==> config.mk <==
export PLATFORM = ihp-sg13g2
export DESIGN_NAME = conv_mac_unit_flat
export DESIGN_NICKNAME = d
export VERILOG_FILES = /design/src/rtl/conv_mac_unit_if.sv /design/src/rtl/conv_mac_unit.sv /design/src/flat_wrapper.sv
export SDC_FILE = /design/constraint.sdc
export NUM_CORES = 1
export LEC_CHECK = 0
export BUFFER_PORTS_ARGS = -buffer_cell sg13g2_buf_2
export CAP_MARGIN = 10
export CORE_ASPECT_RATIO = 0.75
export CORE_MARGIN = 18
export CORE_UTILIZATION = 39
export DETAILED_ROUTE_END_ITERATION = 12
export HOLD_SLACK_MARGIN = 0.02
export PLACE_DENSITY = 0.53
export SETUP_SLACK_MARGIN = 0.4
export SYNTH_ARGS = -nofsm -noshare
export SYNTH_HDL_FRONTEND = slang
export SYNTH_SLANG_ARGS = --single-unit
==> constraint.sdc <==
create_clock -name clk -period 5.8 [get_ports clk]
set_input_delay 0.29 -clock clk [delete_from_list [all_inputs] [get_ports clk]]
set_output_delay 0.29 -clock clk [all_outputs]
set_load 0.02 [all_outputs]
==> src/rtl/conv_mac_unit_if.sv <==
// Tap-stream input and window-result output lanes of conv_mac_unit.
// The bias lane exists only when CONV_MAC_BIAS_EN is defined.
interface conv_mac_unit_if #(
    parameter int unsigned DATA_W = 16,
    parameter int unsigned ACC_W  = 32
);
    logic              in_valid;
    logic              in_ready;
    logic [DATA_W-1:0] pixel;
    logic [DATA_W-1:0] weight;
`ifdef CONV_MAC_BIAS_EN
    logic [DATA_W-1:0] bias;
`endif
    logic              out_valid;
    logic              out_ready;
    logic [ACC_W-1:0]  acc_out;

`ifdef CONV_MAC_BIAS_EN
    modport master (
        output in_valid, pixel, weight, bias, out_ready,
        input  in_ready, out_valid, acc_out
    );
    modport slave (
        input  in_valid, pixel, weight, bias, out_ready,
        output in_ready, out_valid, acc_out
    );
`else
    modport master (
        output in_valid, pixel, weight, out_ready,
        input  in_ready, out_valid, acc_out
    );
    modport slave (
        input  in_valid, pixel, weight, out_ready,
        output in_ready, out_valid, acc_out
    );
`endif
endinterface

==> src/rtl/conv_mac_unit.sv <==
// Two-stage Q5.11 multiply-accumulate over one kernel window with a clamped Q10.22 result.
// Define CONV_MAC_BIAS_EN to seed each window's accumulator with the sampled bias.
module conv_mac_unit #(
    parameter int unsigned KERNEL_SIZE = 25,
    parameter int unsigned DATA_W      = 16,
    parameter int unsigned ACC_W       = 32
) (
    input  logic           clk,
    input  logic           rst,
    conv_mac_unit_if.slave bus
);
    localparam int unsigned CNT_W      = $clog2(KERNEL_SIZE);
    localparam int unsigned PROD_W     = 2 * DATA_W;
    localparam int unsigned SUM_W      = ACC_W + CNT_W;
    localparam int unsigned FRAC_SHIFT = 11;

    typedef enum logic [1:0] {
        StAccum,
        StFlush,
        StOutput
    } state_e;

    state_e                   state_q, state_d;
    logic [CNT_W-1:0]         tap_cnt_q, tap_cnt_d;
    logic                     flush_cnt_q, flush_cnt_d;
    logic                     out_valid_q, out_valid_d;
    logic                     load_out;
    logic                     in_ready;
    logic                     accept;
    logic                     first_tap;
    logic                     last_tap;

    logic signed [PROD_W-1:0] pix_ext, wgt_ext, prod_d, prod_q;
    logic                     prod_vld_q, prod_first_q;
    logic signed [SUM_W-1:0]  prod_ext, init_val, acc_q;
    logic [SUM_W-ACC_W:0]     acc_top;
    logic [ACC_W-1:0]         clamp_val, acc_out_q;

    assign in_ready  = (state_q == StAccum) && !rst;
    assign accept    = bus.in_valid && in_ready;
    assign first_tap = (tap_cnt_q == '0);
    assign last_tap  = (tap_cnt_q == CNT_W'(KERNEL_SIZE - 1));

    assign bus.in_ready  = in_ready;
    assign bus.out_valid = out_valid_q;
    assign bus.acc_out   = acc_out_q;

    // Control FSM
    always_ff @(posedge clk or posedge rst) begin
        if (rst) begin
            state_q     <= StAccum;
            tap_cnt_q   <= '0;
            flush_cnt_q <= 1'b0;
            out_valid_q <= 1'b0;
        end else begin
            state_q     <= state_d;
            tap_cnt_q   <= tap_cnt_d;
            flush_cnt_q <= flush_cnt_d;
            out_valid_q <= out_valid_d;
        end
    end

    always_comb begin
        state_d     = state_q;
        tap_cnt_d   = tap_cnt_q;
        flush_cnt_d = flush_cnt_q;
        out_valid_d = out_valid_q;
        load_out    = 1'b0;
        unique case (state_q)
            StAccum: begin
                if (accept) begin
                    if (last_tap) begin
                        tap_cnt_d   = '0;
                        flush_cnt_d = 1'b0;
                        state_d     = StFlush;
                    end else begin
                        tap_cnt_d = tap_cnt_q + CNT_W'(1);
                    end
                end
            end
            StFlush: begin
                // Two cycles: the last product lands in the accumulator, then the sum is clamped.
                if (flush_cnt_q) begin
                    state_d     = StOutput;
                    load_out    = 1'b1;
                    out_valid_d = 1'b1;
                end else begin
                    flush_cnt_d = 1'b1;
                end
            end
            StOutput: begin
                if (bus.out_ready) begin
                    state_d     = StAccum;
                    out_valid_d = 1'b0;
                end
            end
            default: begin
                state_d     = StAccum;
                out_valid_d = 1'b0;
            end
        endcase
    end

    // Stage 1: full-precision product
    assign pix_ext = {{DATA_W{bus.pixel[DATA_W-1]}}, bus.pixel};
    assign wgt_ext = {{DATA_W{bus.weight[DATA_W-1]}}, bus.weight};
    assign prod_d  = pix_ext * wgt_ext;

    always_ff @(posedge clk or posedge rst) begin
        if (rst) begin
            prod_q       <= '0;
            prod_vld_q   <= 1'b0;
            prod_first_q <= 1'b0;
        end else begin
            if (accept) begin
                prod_q <= prod_d;
            end
            prod_vld_q   <= accept;
            prod_first_q <= accept && first_tap;
        end
    end

`ifdef CONV_MAC_BIAS_EN
    logic [DATA_W-1:0] bias_q;

    always_ff @(posedge clk or posedge rst) begin
        if (rst) begin
            bias_q <= '0;
        end else if (accept && first_tap) begin
            bias_q <= bus.bias;
        end
    end

    // Q5.11 bias realigned to the Q10.22 accumulator
    assign init_val = {{(SUM_W - DATA_W - FRAC_SHIFT){bias_q[DATA_W-1]}}, bias_q,
                       {FRAC_SHIFT{1'b0}}};
`else
    assign init_val = '0;
`endif

    // Stage 2: accumulator, reseeded on the first tap of each window
    assign prod_ext = {{(SUM_W - PROD_W){prod_q[PROD_W-1]}}, prod_q};

    always_ff @(posedge clk or posedge rst) begin
        if (rst) begin
            acc_q <= '0;
        end else if (prod_vld_q) begin
            acc_q <= (prod_first_q ? init_val : acc_q) + prod_ext;
        end
    end

    // Saturate whenever the bits above the output sign bit are not a pure sign extension
    assign acc_top = acc_q[SUM_W-1:ACC_W-1];

    always_comb begin
        clamp_val = acc_q[ACC_W-1:0];
        if (!(&acc_top) && (|acc_top)) begin
            clamp_val = acc_q[SUM_W-1] ? {1'b1, {(ACC_W - 1){1'b0}}}
                                       : {1'b0, {(ACC_W - 1){1'b1}}};
        end
    end

    always_ff @(posedge clk or posedge rst) begin
        if (rst) begin
            acc_out_q <= '0;
        end else if (load_out) begin
            acc_out_q <= clamp_val;
        end
    end
endmodule

==> src/flat_wrapper.sv <==
// flat-port wrapper written by rule: the top's interface ports become plain ports
module conv_mac_unit_flat 
#(
    parameter int unsigned KERNEL_SIZE = 25,
    parameter int unsigned DATA_W      = 16,
    parameter int unsigned ACC_W       = 32
)
  (clk, rst, bus_in_valid, bus_pixel, bus_weight, bus_out_ready, bus_in_ready, bus_out_valid, bus_acc_out);
  conv_mac_unit_if #(.DATA_W(DATA_W), .ACC_W(ACC_W)) bus_i ();
  input  logic clk;
  input  logic rst;
  input wire logic [$bits(bus_i.in_valid)-1:0] bus_in_valid;
  input wire logic [$bits(bus_i.pixel)-1:0] bus_pixel;
  input wire logic [$bits(bus_i.weight)-1:0] bus_weight;
  input wire logic [$bits(bus_i.out_ready)-1:0] bus_out_ready;
  output wire logic [$bits(bus_i.in_ready)-1:0] bus_in_ready;
  output wire logic [$bits(bus_i.out_valid)-1:0] bus_out_valid;
  output wire logic [$bits(bus_i.acc_out)-1:0] bus_acc_out;
  assign bus_i.in_valid = bus_in_valid;
  assign bus_i.pixel = bus_pixel;
  assign bus_i.weight = bus_weight;
  assign bus_i.out_ready = bus_out_ready;
  assign bus_in_ready = bus_i.in_ready;
  assign bus_out_valid = bus_i.out_valid;
  assign bus_acc_out = bus_i.acc_out;
  conv_mac_unit #(.KERNEL_SIZE(KERNEL_SIZE), .DATA_W(DATA_W), .ACC_W(ACC_W)) u_core (.clk(clk), .rst(rst), .bus(bus_i));
endmodule
==> impl_results.html, run 1 <==
<table>
<tr><th>Metric</th><th>Value</th></tr>
<tr><th colspan="2">Die</th></tr>
<tr><td>Initial Utilization</td><td>39.3%</td></tr>
<tr><td>I/O pin total</td><td>70</td></tr>
<tr><td>Number of tap instances</td><td>0</td></tr>
<tr><td>Standard cell core area</td><td>96500 µm²</td></tr>
<tr><td>Die area</td><td>121000 µm²</td></tr>
<tr><td>Die extent in x</td><td>396 µm</td></tr>
<tr><td>Number of rows in the core area</td><td>71</td></tr>
<tr><td>Floorplan die height</td><td>306 µm</td></tr>
<tr><th colspan="2">Run</th></tr>
<tr><td>Count of maximum capacitance violations</td><td>0</td></tr>
<tr><th colspan="2">Detailed routing</th></tr>
<tr><td>Detail Route Antenna Nets</td><td>0</td></tr>
<tr><td>DRC viols</td><td>0</td></tr>
<tr><td>Routed vias</td><td>around 21000</td></tr>
<tr><td>Violation count after the first detailed-routing iteration</td><td>1123</td></tr>
<tr><td>Routed wire length</td><td>81400 µm</td></tr>
<tr><td>Routed wire length per instance</td><td>around 24 µm</td></tr>
<tr><td>Count of TritonRoute iterations in the first routing pass</td><td>5</td></tr>
<tr><td>Via density</td><td>6.37</td></tr>
<tr><th colspan="2">Cells and area</th></tr>
<tr><td>Area growth syn-to-layout</td><td>-0.896%</td></tr>
<tr><td>Commonest non-fill, non-tap cells in the layout</td><td>sg13g2_nand2_1 (559), sg13g2_o21ai_1 (449), sg13g2_xnor2_1 (409)</td></tr>
<tr><td>Fraction of layout instances using a drive strength above 1</td><td>3.02%</td></tr>
<tr><td>Number of antenna diodes</td><td>0</td></tr>
<tr><td>Final instance count without filler cells</td><td>about 3300</td></tr>
<tr><td>Post-layout nets</td><td>about 3400</td></tr>
<tr><td>Most common cell after layout, fill and taps aside</td><td>sg13g2_nand2_1</td></tr>
<tr><th colspan="2">STA</th></tr>
<tr><td>Max-fanout violation count</td><td>1</td></tr>
<tr><td>Maximum operating frequency</td><td>between 0.2 and 0.25 GHz</td></tr>
<tr><td>Setup repair after global routing missed its margin</td><td>no</td></tr>
<tr><td>Final worst path period share</td><td>81.6%</td></tr>
<tr><td>Setup TNS</td><td>0 ns</td></tr>
<tr><td>Final count of negative-setup-slack endpoints</td><td>0</td></tr>
<tr><td>Final Max Tran Viols</td><td>0</td></tr>
<tr><td>Layout Skew</td><td>~0.0089 ns</td></tr>
<tr><td>Clock period minus final worst setup slack</td><td>between 4 and 5 ns</td></tr>
<tr><td>Worst slew margin relative to its limit</td><td>83.4%</td></tr>
<tr><td>Number of failing hold endpoints at the final stage</td><td>0</td></tr>
<tr><td>Transition at the pin with the smallest max-transition slack</td><td>0.416 ns</td></tr>
<tr><th colspan="2">Synthesis</th></tr>
<tr><td>Main synth FF type</td><td>sg13g2_dfrbpq_1</td></tr>
<tr><td>Yosys warnings</td><td>1</td></tr>
<tr><td>Post-Synthesis Cells</td><td>3377</td></tr>
<tr><td>Cell area after technology mapping</td><td>37900 µm²</td></tr>
<tr><td>Synthesized net count</td><td>3413</td></tr>
<tr><td>Syn avg cell area</td><td>roughly 11 µm²</td></tr>
<tr><td>Total of flip-flops plus latches after synthesis</td><td>112</td></tr>
<tr><td>Sequential fraction of the synthesis area</td><td>14.5%</td></tr>
<tr><td>Number of distinct library cell variants in the gate-level netlist after synthesis</td><td>37</td></tr>
<tr><th colspan="2">Place</th></tr>
<tr><td>Global placer's final weighted congestion</td><td>0.470</td></tr>
<tr><td>Final HPWL DP</td><td>between 60000 and 70000 µm</td></tr>
<tr><td>Placed instance count</td><td>approximately 3300</td></tr>
<tr><td>Count of port buffers added during placement</td><td>69</td></tr>
<tr><th colspan="2">Setup path</th></tr>
<tr><td>Crit-path max FO</td><td>7</td></tr>
<tr><td>Req. time, crit path</td><td>approximately 6 ns</td></tr>
<tr><td>Critical path capture point type</td><td>flip-flop</td></tr>
<tr><td>Critical Setup Path Class</td><td>primary input to flip-flop</td></tr>
<tr><td>Startpoint kind of the worst setup timing path</td><td>primary input</td></tr>
<tr><td>Register-to-Register Setup Slack</td><td>between 1.5 and 2 ns</td></tr>
<tr><td>CP max-delay cell</td><td>sg13g2_xnor2_1</td></tr>
<tr><td>Worst stage delay on the critical path</td><td>0.30 ns</td></tr>
<tr><td>Critical Path AT</td><td>4.83 ns</td></tr>
<tr><td>Most frequent cell on the critical path</td><td>sg13g2_xnor2_1</td></tr>
<tr><th colspan="2">Clock tree</th></tr>
<tr><td>Number of sinks driven by the clock tree</td><td>about 110</td></tr>
<tr><td>Hold-fix buffers at CTS</td><td>0</td></tr>
<tr><td>CTS tree</td><td>done</td></tr>
<tr><td>Total setup buffers inserted after CTS</td><td>0</td></tr>
<tr><td>CTS buffer count</td><td>17</td></tr>
<tr><td>Number of H-tree levels</td><td>4</td></tr>
<tr><td>Post-CTS clock slew at the launch and capture registers of the worst setup and hold paths</td><td>0.03 ns</td></tr>
<tr><td>Clock insertion delay at the later pin of the skew report</td><td>0.23 ns</td></tr>
<tr><td>Number of gates resized after cts</td><td>0</td></tr>
<tr><td>Clock Root Buffer</td><td>sg13g2_buf_16</td></tr>
<tr><td>Max Root-Sink Buffers</td><td>2</td></tr>
<tr><th colspan="2">Power</th></tr>
<tr><td>Combinational share of power</td><td>74.6%</td></tr>
<tr><td>Clk network pwr share</td><td>7.4%</td></tr>
<tr><td>Fraction of power consumed by sequential logic</td><td>a little under a fifth</td></tr>
<tr><td>Switching power summed over all nets</td><td>4.34 mW</td></tr>
<tr><td>PnR Total Power</td><td>just under 9 mW</td></tr>
<tr><td>Worst vdd rail ir drop</td><td>slightly above 0.008 V</td></tr>
<tr><td>Power Dens Cells</td><td>237 nW/µm²</td></tr>
<tr><td>Leakage power of the design</td><td>3810 nW</td></tr>
<tr><td>Internal</td><td>4.56 mW</td></tr>
<tr><td>Switching Share</td><td>between 40% and 50%</td></tr>
<tr><th colspan="2">GRT</th></tr>
<tr><td>Combined global-route utilization of all metal layers</td><td>8.60%</td></tr>
<tr><td>First-pass GRT wire length</td><td>between 100000 and 150000 µm</td></tr>
<tr><td>Number of antenna violations at the first check in global routing</td><td>0</td></tr>
<tr><td>Grt ovf</td><td>0</td></tr>
<tr><td>Largest net degree at the start of global routing</td><td>17</td></tr>
<tr><td>Via count of the first global-routing pass</td><td>20800</td></tr>
<tr><th colspan="2">Min path</th></tr>
<tr><td>Path category of the worst min-delay check</td><td>primary input to flip-flop</td></tr>
<tr><th colspan="2">Outcome</th></tr>
<tr><td>Run status</td><td>finished with violations</td></tr>
<tr><td>Failing checks</td><td>fanout limit</td></tr>
</table>
## power groups by stage
stage,Sequential (mW),Clock (mW),Combinational [mW]
CTS,1.61,0.665,6.65
floorplan,1.44,0,5.71
global placement,1.61,0,6.49
global route,1.64,0.696,7.40
detailed placement,1.62,0,6.62
finish,1.61,0.655,6.64
## sequential cells by signal, indices dropped and copies added (netlist names)
name	count
u_core.prod_vld_q	1
u_core.prod_first_q	1
u_core.bus.out_valid	1
u_core.state_q	2
u_core.flush_cnt_q	1
u_core.prod_q	32
u_core.bus.acc_out	32
u_core.tap_cnt_q	5
u_core.acc_q	37
## cell families after synthesis
logic type                Yosys count  share of synthesized area [%]
and+or+nand+nor                  1366                           29.8
buffers and inverters             450                           10.4
muxes                              29                           1.39
AOI/OAI and AO/OA                 855                           22.2
xor gates and xnor gates          565                           21.7
DFF                               112                           14.5
## layout make-up
cell class / instances / area, µm²
clock buffer: 17 / 771
fill: 6450 / 59000
inverter: 101 / 550
multi-input combinational: 2815 / 28400
sequential: 112 / 5490
timing repair buffer: 298 / 2290
## critical path: cells and delay by family
family          cells  cell delay (ns)
compound gates     12             1.70
xor+xnor            6             1.22
buf+inv             4             0.59
mux                 1             0.11
simple gates        6             0.93
## metal layers
metal	vias to the layer above	track usage (%)	routed length [µm]
Metal4	8	0.138	2470
Metal2	9600	19.5	40500
Metal1	11200	-	-
Metal5	-	0	69
Metal3	506	15.1	38400
## final timing paths
| kind | startpoint | end | cells after the start |
|---|---|---|---|
| min | bus_out_ready | u_core.state_q[1]$_DFFE_PP0P_ | 3 |
| min in group asynchronous | rst | u_core.state_q[1]$_DFFE_PP0P_ | 2 |
| max in group asynchronous | rst | u_core.acc_q[15]$_DFFE_PP0P_ | 8 |
| max | bus_pixel[4] | u_core.prod_q[30]$_DFFE_PP0P_ | 29 |
| min reg2reg | u_core.bus.acc_out[14]$_DFFE_PP0P_ | u_core.bus.acc_out[14]$_DFFE_PP0P_ | 2 |
| max reg2reg | u_core.acc_q[1]$_DFFE_PP0P_ | u_core.acc_q[28]$_DFFE_PP0P_ | 25 |
## Yosys cell counts (all sizes together) (59+ instances only)
cell type	count	share of area (%)
nand2	565	11
xor2	156	6.0
nand3	87	2.1
buf	349	9.0
a21oi	209	5.1
xnor2	409	16
dfrbpq	112	14
o21ai	449	11
nor3	59	1.4
a21o	74	2.5
a22oi	86	2.5
nand2b	71	1.7
inv	101	1.5
nor2	230	4.4
and2	94	2.3
nand4	64	1.8
or2	85	2.0
## metrics by stage
| stage | cell area, µm² | hold WS (ns) | utilization, % | worst slack (ns) |
|---|---|---|---|---|
| after global placement | 36800 | 0.274 | 38.1 | 0.997 |
| after floorplan | 37900 | 0.271 | - | 1.88 |
| final | 37500 | 0.271 | 38.9 | 1.07 |
| after CTS | 37500 | 0.241 | 38.9 | 1.07 |
| after detailed placement | 36800 | 0.277 | 38.1 | 0.825 |
| after global routing | 37500 | 0.259 | 38.9 | 0.594 |
(Power assumes the default switching activity.)
==> inputs of run 2 (changes only) <==
--- a/config.mk
+++ b/config.mk
@@ -12,7 +12,7 @@
 export CORE_UTILIZATION = 39
 export DETAILED_ROUTE_END_ITERATION = 12
 export HOLD_SLACK_MARGIN = 0.02
-export PLACE_DENSITY = 0.53
+export PLACE_DENSITY = 0.56
 export SETUP_SLACK_MARGIN = 0.4
 export SYNTH_ARGS = -nofsm -noshare
 export SYNTH_HDL_FRONTEND = slang
==> constraint.sdc (replaced) <==
create_clock -name clk -period 3.9 [get_ports clk]
set_input_delay 0.195 -clock clk [delete_from_list [all_inputs] [get_ports clk]]
set_output_delay 0.195 -clock clk [all_outputs]
set_load 0.02 [all_outputs]
==> impl_results.html, run 2 (same netlist as run 1, synthesis figures left out) <==
<table>
<tr><th>Metric</th><th>Value</th></tr>
<tr><th colspan="2">Cells and area</th></tr>
<tr><td>Post-layout nets</td><td>4139</td></tr>
<tr><td>Area growth syn-to-layout</td><td>16.6%</td></tr>
<tr><td>Number of flip-flops in the largest register</td><td>37</td></tr>
<tr><td>Register with the most flip-flops</td><td>u_core.acc_q</td></tr>
<tr><td>Fillers</td><td>6250</td></tr>
<tr><td>Commonest non-fill, non-tap cells in the layout</td><td>sg13g2_buf_1 (843), sg13g2_nand2_1 (540), sg13g2_o21ai_1 (449)</td></tr>
<tr><td>Final instance count without filler cells</td><td>between 4000 and 5000</td></tr>
<tr><td>Number of antenna diodes</td><td>0</td></tr>
<tr><td>Most common cell after layout, fill and taps aside</td><td>sg13g2_buf_1</td></tr>
<tr><td>Fraction of layout instances using a drive strength above 1</td><td>around 7.5%</td></tr>
<tr><th colspan="2">GRT</th></tr>
<tr><td>Grt ovf</td><td>0</td></tr>
<tr><td>Combined global-route utilization of all metal layers</td><td>9.06%</td></tr>
<tr><td>Largest net degree at the start of global routing</td><td>17</td></tr>
<tr><td>Via count of the first global-routing pass</td><td>23200</td></tr>
<tr><td>First-pass GRT wire length</td><td>138000 µm</td></tr>
<tr><td>Number of antenna violations at the first check in global routing</td><td>0</td></tr>
<tr><th colspan="2">Clock tree</th></tr>
<tr><td>Clock insertion delay at the later pin of the skew report</td><td>~0.22 ns</td></tr>
<tr><td>Clock Root Buffer</td><td>sg13g2_buf_16</td></tr>
<tr><td>Post-CTS clock slew at the launch and capture registers of the worst setup and hold paths</td><td>0.03 ns</td></tr>
<tr><td>Max Root-Sink Buffers</td><td>2</td></tr>
<tr><td>Hold-fix buffers at CTS</td><td>0</td></tr>
<tr><td>Number of sinks driven by the clock tree</td><td>around 110</td></tr>
<tr><td>CTS buffer count</td><td>17</td></tr>
<tr><td>Number of H-tree levels</td><td>4</td></tr>
<tr><td>CTS tree</td><td>done</td></tr>
<tr><th colspan="2">Die</th></tr>
<tr><td>I/O pin total</td><td>70</td></tr>
<tr><td>Number of rows in the core area</td><td>between 70 and 80</td></tr>
<tr><td>Floorplan die height</td><td>306 µm</td></tr>
<tr><td>Initial Utilization</td><td>39.3%</td></tr>
<tr><td>Number of tap instances</td><td>0</td></tr>
<tr><td>Standard cell core area</td><td>96500 µm²</td></tr>
<tr><td>Die extent in x</td><td>396 µm</td></tr>
<tr><td>Die area</td><td>121000 µm²</td></tr>
<tr><th colspan="2">Detailed routing</th></tr>
<tr><td>Routed vias</td><td>23400</td></tr>
<tr><td>Top layer in use</td><td>Metal5</td></tr>
<tr><td>Violation count after the first detailed-routing iteration</td><td>964</td></tr>
<tr><td>Total routed wire length on the Metal2 layer</td><td>42200 µm</td></tr>
<tr><td>Routed wire length per instance</td><td>21.1 µm</td></tr>
<tr><td>Via density</td><td>5.69</td></tr>
<tr><td>Routed wire length</td><td>86500 µm</td></tr>
<tr><td>Detail Route Antenna Nets</td><td>0</td></tr>
<tr><td>Routed length on Metal4</td><td>roughly 1800 µm</td></tr>
<tr><td>Total Metal3 wirelength after detailed routing</td><td>about 42000 µm</td></tr>
<tr><td>Count of TritonRoute iterations in the first routing pass</td><td>5</td></tr>
<tr><td>DRC viols</td><td>0</td></tr>
<tr><th colspan="2">Power</th></tr>
<tr><td>Power Dens Cells</td><td>355 nW/µm²</td></tr>
<tr><td>PnR Total Power</td><td>15.7 mW</td></tr>
<tr><td>Worst vdd rail ir drop</td><td>~0.014 V</td></tr>
<tr><td>Leakage power of the design</td><td>between 3000 and 4000 nW</td></tr>
<tr><th colspan="2">Setup path</th></tr>
<tr><td>Worst r2r path cells</td><td>41</td></tr>
<tr><td>Critical path capture point type</td><td>flip-flop</td></tr>
<tr><td>Startpoint kind of the worst setup timing path</td><td>primary input</td></tr>
<tr><td>CP max-delay cell</td><td>sg13g2_or4_1</td></tr>
<tr><td>End of the worst register-to-register path</td><td>u_core.acc_q[10]$_DFFE_PP0P_</td></tr>
<tr><td>Req. time, crit path</td><td>4.00 ns</td></tr>
<tr><td>Critical Setup Path Class</td><td>primary input to flip-flop</td></tr>
<tr><td>Worst stage delay on the critical path</td><td>just under 0.3 ns</td></tr>
<tr><td>Critical Path AT</td><td>3.94 ns</td></tr>
<tr><td>Crit-path max FO</td><td>6</td></tr>
<tr><td>Most frequent cell on the critical path</td><td>sg13g2_buf_1</td></tr>
<tr><td>Worst R2R Start</td><td>u_core.prod_q[1]$_DFFE_PP0P_</td></tr>
<tr><td>Register-to-Register Setup Slack</td><td>0.19 ns</td></tr>
<tr><th colspan="2">STA</th></tr>
<tr><td>Max-fanout violation count</td><td>1</td></tr>
<tr><td>Setup TNS</td><td>0 ns</td></tr>
<tr><td>Transition at the pin with the smallest max-transition slack</td><td>0.275 ns</td></tr>
<tr><td>Number of failing hold endpoints at the final stage</td><td>0</td></tr>
<tr><td>Final worst path period share</td><td>98.6%</td></tr>
<tr><td>Clock period minus final worst setup slack</td><td>a little under 4 ns</td></tr>
<tr><td>Layout Skew</td><td>0.00614 ns</td></tr>
<tr><td>Final Max Tran Viols</td><td>0</td></tr>
<tr><td>Setup WS post-layout</td><td>0.0562 ns</td></tr>
<tr><td>Maximum operating frequency</td><td>0.260 GHz</td></tr>
<tr><td>Setup repair after global routing missed its margin</td><td>yes</td></tr>
<tr><td>Final count of negative-setup-slack endpoints</td><td>0</td></tr>
<tr><td>Worst slew margin relative to its limit</td><td>89.0%</td></tr>
<tr><th colspan="2">Outcome</th></tr>
<tr><td>Run status</td><td>finished with violations</td></tr>
<tr><td>Failing checks</td><td>fanout limit</td></tr>
<tr><th colspan="2">Place</th></tr>
<tr><td>Global placer's final weighted congestion</td><td>0.450</td></tr>
<tr><td>Placed instance count</td><td>3917</td></tr>
<tr><td>Setup slack after placement</td><td>-0.279 ns</td></tr>
<tr><td>Count of port buffers added during placement</td><td>69</td></tr>
<tr><td>Final HPWL DP</td><td>71300 µm</td></tr>
<tr><th colspan="2">Min path</th></tr>
<tr><td>Cell depth of the worst hold path</td><td>4</td></tr>
<tr><td>Hold wc startpoint</td><td>bus_out_ready</td></tr>
<tr><td>End point of the worst hold path</td><td>u_core.bus.out_valid$_DFFE_PP0P_</td></tr>
<tr><td>Path category of the worst min-delay check</td><td>primary input to flip-flop</td></tr>
<tr><th colspan="2">Run</th></tr>
<tr><td>Count of maximum capacitance violations</td><td>0</td></tr>
</table>
==> run 2: critical path: cells and delay by family <==
family,cells,cell delay (ns)
AND/OR/NAND/NOR,13,1.41
buffers and inverters,7,0.70
AO/OA/AOI/OAI,10,1.37
XOR/XNOR,2,0.25
==> run 2: per-stage QoR <==
step	hold slack [ns]	util, %	area [µm²]
final	0.172	45.8	44200
after global routing	0.157	45.8	44200
after CTS	0.147	45.0	43400
after detailed placement	0.277	43.0	41500
after global placement	0.273	43.0	41500
after floorplan	0.271	-	37900
==> run 2: cell type report <==
type / instances / area [µm²] / area share (%)
clock buffer: 17 / 771 / 1.75
inverter: 101 / 550 / 1.24
multi-input combinational: 2815 / 28700 / 65.1
sequential: 112 / 5490 / 12.4
timing repair buffer: 1056 / 8610 / 19.5
==> run 2: where the power goes <==
group          internal, mW  switching [mW]
clock network         0.629           0.330
logic                  5.66            6.64
registers              2.08           0.323
==> run 2: layer usage <==
| metal | global-route usage (%) | vias to the layer above |
|---|---|---|
| Metal1 | - | 12700 |
| Metal3 | 16.8 | 358 |
| Metal4 | 0.0138 | 5 |
| Metal2 | 19.7 | 10300 |
| Metal5 | 0 | - |
==> run 2: worst max-delay path by stage <==
stage	cells after the start	to	slack (ns)	start
2_1_floorplan	29	u_core.prod_q[30]$_DFFE_PP0P_	0.15	bus_weight[7]
3_3_place_gp	28	u_core.prod_q[31]$_DFFE_PP0P_	-0.30	bus_weight[7]
3_5_place_dp	28	u_core.prod_q[31]$_DFFE_PP0P_	-0.28	bus_weight[7]
4_1_cts	29	u_core.prod_q[31]$_DFFE_PP0P_	0.14	bus_weight[7]
5_1_grt	31	u_core.prod_q[31]$_DFFE_PP0P_	-0.25	bus_weight[7]
6_report	32	u_core.prod_q[31]$_DFFE_PP0P_	0.06	bus_pixel[6]
==> run 2: what timing repair did <==
action	in CTS	in global routing
setup endpoints to repair	16	26
setup buffers	108	59
pin swaps	113	103
resized for setup	72	70
==> inputs of run 3 (changes only) <==
--- a/config.mk
+++ b/config.mk
@@ -11,8 +11,9 @@
 export CORE_MARGIN = 18
 export CORE_UTILIZATION = 39
 export DETAILED_ROUTE_END_ITERATION = 12
+export GPL_TIMING_DRIVEN = 0
 export HOLD_SLACK_MARGIN = 0.02
-export PLACE_DENSITY = 0.56
+export PLACE_DENSITY = 0.53
 export SETUP_SLACK_MARGIN = 0.4
 export SYNTH_ARGS = -nofsm -noshare
 export SYNTH_HDL_FRONTEND = slang
==> constraint.sdc (replaced) <==
create_clock -name clk -period 4.2 [get_ports clk]
set_input_delay 0.21 -clock clk [delete_from_list [all_inputs] [get_ports clk]]
set_output_delay 0.21 -clock clk [all_outputs]
set_load 0.02 [all_outputs]
==> impl_results.html, run 3 (same netlist as run 1, synthesis figures left out) <==
<table>
<tr><th>Metric</th><th>Value</th></tr>
<tr><th colspan="2">Setup path</th></tr>
<tr><td>End of the worst register-to-register path</td><td>u_core.acc_q[10]$_DFFE_PP0P_</td></tr>
<tr><td>Critical Setup Path Class</td><td>primary input to flip-flop</td></tr>
<tr><td>Worst R2R Start</td><td>u_core.prod_q[1]$_DFFE_PP0P_</td></tr>
<tr><td>Worst r2r path cells</td><td>46</td></tr>
<tr><td>Worst stage delay on the critical path</td><td>0.23 ns</td></tr>
<tr><td>Crit-path max FO</td><td>8</td></tr>
<tr><td>Req. time, crit path</td><td>4.29 ns</td></tr>
<tr><td>Critical path capture point type</td><td>flip-flop</td></tr>
<tr><td>Critical Path AT</td><td>4.38 ns</td></tr>
<tr><td>Register-to-Register Setup Slack</td><td>0.07 ns</td></tr>
<tr><td>CP max-delay cell</td><td>sg13g2_or4_1</td></tr>
<tr><td>Startpoint kind of the worst setup timing path</td><td>primary input</td></tr>
<tr><th colspan="2">GRT</th></tr>
<tr><td>Largest net degree at the start of global routing</td><td>17</td></tr>
<tr><td>Grt ovf</td><td>0</td></tr>
<tr><td>Number of antenna violations at the first check in global routing</td><td>0</td></tr>
<tr><td>Via count of the first global-routing pass</td><td>~24000</td></tr>
<tr><td>Combined global-route utilization of all metal layers</td><td>11.7%</td></tr>
<tr><td>First-pass GRT wire length</td><td>168000 µm</td></tr>
<tr><th colspan="2">STA</th></tr>
<tr><td>Transition at the pin with the smallest max-transition slack</td><td>0.352 ns</td></tr>
<tr><td>Worst slew margin relative to its limit</td><td>between 80% and 90%</td></tr>
<tr><td>Maximum operating frequency</td><td>0.233 GHz</td></tr>
<tr><td>Max-fanout violation count</td><td>1</td></tr>
<tr><td>Final worst path period share</td><td>102%</td></tr>
<tr><td>Setup WS post-layout</td><td>-0.0832 ns</td></tr>
<tr><td>Layout Skew</td><td>0.00643 ns</td></tr>
<tr><td>Final Max Tran Viols</td><td>0</td></tr>
<tr><td>Number of failing hold endpoints at the final stage</td><td>0</td></tr>
<tr><td>Setup repair after global routing missed its margin</td><td>yes</td></tr>
<tr><td>Final count of negative-setup-slack endpoints</td><td>7</td></tr>
<tr><td>Clock period minus final worst setup slack</td><td>4.28 ns</td></tr>
<tr><th colspan="2">Outcome</th></tr>
<tr><td>Run status</td><td>finished with violations</td></tr>
<tr><td>Failing checks</td><td>fanout limit, setup timing</td></tr>
<tr><th colspan="2">Min path</th></tr>
<tr><td>End point of the worst hold path</td><td>u_core.state_q[1]$_DFFE_PP0P_</td></tr>
<tr><td>Hold wc startpoint</td><td>bus_out_ready</td></tr>
<tr><td>Cell depth of the worst hold path</td><td>3</td></tr>
<tr><td>Path category of the worst min-delay check</td><td>primary input to flip-flop</td></tr>
<tr><th colspan="2">Detailed routing</th></tr>
<tr><td>DRC viols</td><td>0</td></tr>
<tr><td>Violation count after the first detailed-routing iteration</td><td>1725</td></tr>
<tr><td>Detail Route Antenna Nets</td><td>0</td></tr>
<tr><td>Count of TritonRoute iterations in the first routing pass</td><td>5</td></tr>
<tr><td>Via density</td><td>6.17</td></tr>
<tr><td>Routed wire length per instance</td><td>27.7 µm</td></tr>
<tr><td>Routed vias</td><td>roughly 25000</td></tr>
<tr><td>Routed wire length</td><td>113000 µm</td></tr>
<tr><th colspan="2">Cells and area</th></tr>
<tr><td>Post-layout nets</td><td>4113</td></tr>
<tr><td>Commonest non-fill, non-tap cells in the layout</td><td>sg13g2_buf_1 (701), sg13g2_nand2_1 (522), sg13g2_o21ai_1 (449)</td></tr>
<tr><td>Number of flip-flops in the largest register</td><td>37</td></tr>
<tr><td>Number of antenna diodes</td><td>0</td></tr>
<tr><td>Fraction of layout instances using a drive strength above 1</td><td>11.5%</td></tr>
<tr><td>Area growth syn-to-layout</td><td>22.8%</td></tr>
<tr><td>Fin util</td><td>48.2%</td></tr>
<tr><td>Fillers</td><td>6023</td></tr>
<tr><td>Register with the most flip-flops</td><td>u_core.acc_q</td></tr>
<tr><td>Most common cell after layout, fill and taps aside</td><td>sg13g2_buf_1</td></tr>
<tr><th colspan="2">Clock tree</th></tr>
<tr><td>Clock insertion delay at the later pin of the skew report</td><td>0.22 ns</td></tr>
<tr><td>Max Root-Sink Buffers</td><td>2</td></tr>
<tr><td>Post-CTS clock slew at the launch and capture registers of the worst setup and hold paths</td><td>0.03 ns</td></tr>
<tr><td>CTS buffer count</td><td>17</td></tr>
<tr><td>Number of H-tree levels</td><td>4</td></tr>
<tr><td>Number of sinks driven by the clock tree</td><td>112</td></tr>
<tr><td>Clock Root Buffer</td><td>sg13g2_buf_16</td></tr>
<tr><td>CTS tree</td><td>done</td></tr>
<tr><th colspan="2">Power</th></tr>
<tr><td>Leakage power of the design</td><td>3390 nW</td></tr>
<tr><td>Worst vdd rail ir drop</td><td>about 0.032 V</td></tr>
<tr><td>Power Dens Cells</td><td>about 350 nW/µm²</td></tr>
<tr><th colspan="2">Place</th></tr>
<tr><td>Final HPWL DP</td><td>roughly 90000 µm</td></tr>
<tr><td>Count of port buffers added during placement</td><td>42</td></tr>
<tr><td>Setup slack after placement</td><td>-1.39 ns</td></tr>
<tr><td>Global placer's final weighted congestion</td><td>0.480</td></tr>
<tr><th colspan="2">Die</th></tr>
<tr><td>Number of tap instances</td><td>0</td></tr>
<tr><td>Standard cell core area</td><td>96500 µm²</td></tr>
<tr><td>Initial Utilization</td><td>39.3%</td></tr>
<tr><td>Die area</td><td>121000 µm²</td></tr>
<tr><td>I/O pin total</td><td>70</td></tr>
<tr><td>Die extent in x</td><td>396 µm</td></tr>
<tr><td>Number of rows in the core area</td><td>71</td></tr>
<tr><td>Floorplan die height</td><td>306 µm</td></tr>
<tr><th colspan="2">Run</th></tr>
<tr><td>Count of maximum capacitance violations</td><td>0</td></tr>
</table>
run 3: cell count changes in the layout (fill, tap and decap cells not counted), moves of 17 or more:
cell            previous run  this run
sg13g2_buf_1             843       701
sg13g2_buf_8              24        79
sg13g2_buf_16             20        53
sg13g2_nand2_1           540       522
sg13g2_nand2_2            25        43
sg13g2_buf_4              18        35
run 3: routing by layer:
layer | GRT usage [%] | wire length (µm)
Metal2 | 25.2 | 51700
Metal3 | 21.4 | 55400
Metal4 | 0.297 | 5550
Metal5 | 0 | 221
run 3: cell type report:
cell class                 count  area, µm²  share of cell area, %
inverter                     101        562                   1.21
multi-input combinational   2815      29000                   62.3
sequential                   112       5490                   11.8
clock buffer                  17        771                   1.66
buffer                       349       4080                   8.77
timing repair buffer         681       6640                   14.3
run 3: through the flow:
| stage | hold WS, ns | TNS [ns] | area (µm²) | instances | power [mW] |
|---|---|---|---|---|---|
| finish | 0.191 | -0.333 | 46500 | 4075 | 16.3 |
| global route | 0.180 | -2.75 | 46500 | 4075 | 17.7 |
| CTS | 0.160 | 0 | 44600 | 3943 | 15.1 |
| detailed placement | 0.277 | -13.26 | 39600 | 3602 | 12.3 |
| global placement | 0.272 | -8.49 | 38300 | 3419 | 11.9 |
| floorplan | 0.271 | 0 | 37900 | 3377 | 9.88 |
run 3: worst max path at each step:
stage                        startpoint                            end  slack (ns)  depth (start not counted)
after floorplan           bus_weight[7]  u_core.prod_q[28]$_DFFE_PP0P_        0.40                         29
after global placement    bus_pixel[11]  u_core.prod_q[28]$_DFFE_PP0P_       -1.04                         30
after detailed placement   bus_pixel[2]  u_core.prod_q[30]$_DFFE_PP0P_       -1.39                         33
after CTS                  bus_pixel[1]  u_core.prod_q[18]$_DFFE_PP0P_        0.16                         44
after global routing      bus_weight[6]  u_core.prod_q[31]$_DFFE_PP0P_       -0.31                         37
final                     bus_weight[3]  u_core.prod_q[29]$_DFFE_PP0P_       -0.08                         37
run 3: what timing repair did:
action                     4_1_cts  5_1_grt
pin swaps                      201      194
gates resized for setup        295      126
setup endpoints to repair       22       20
cloned                           0        0
setup buffers                  324      132
hold buffers                     0        0
run 3: power breakdown:
| group | internal (mW) | switching [mW] |
|---|---|---|
| sequential | 1.93 | 0.0631 |
| clock | 0.584 | 0.319 |
| combinational | 6.14 | 7.26 |
run 3: worst max-delay path, delay by kind of cell:
kind,cells,cell delay (ns)
AOI/OAI and AO/OA,12,1.37
xor gates and xnor gates,5,0.67
buffers and inverters,13,1.31
and+or+nand+nor,7,0.81
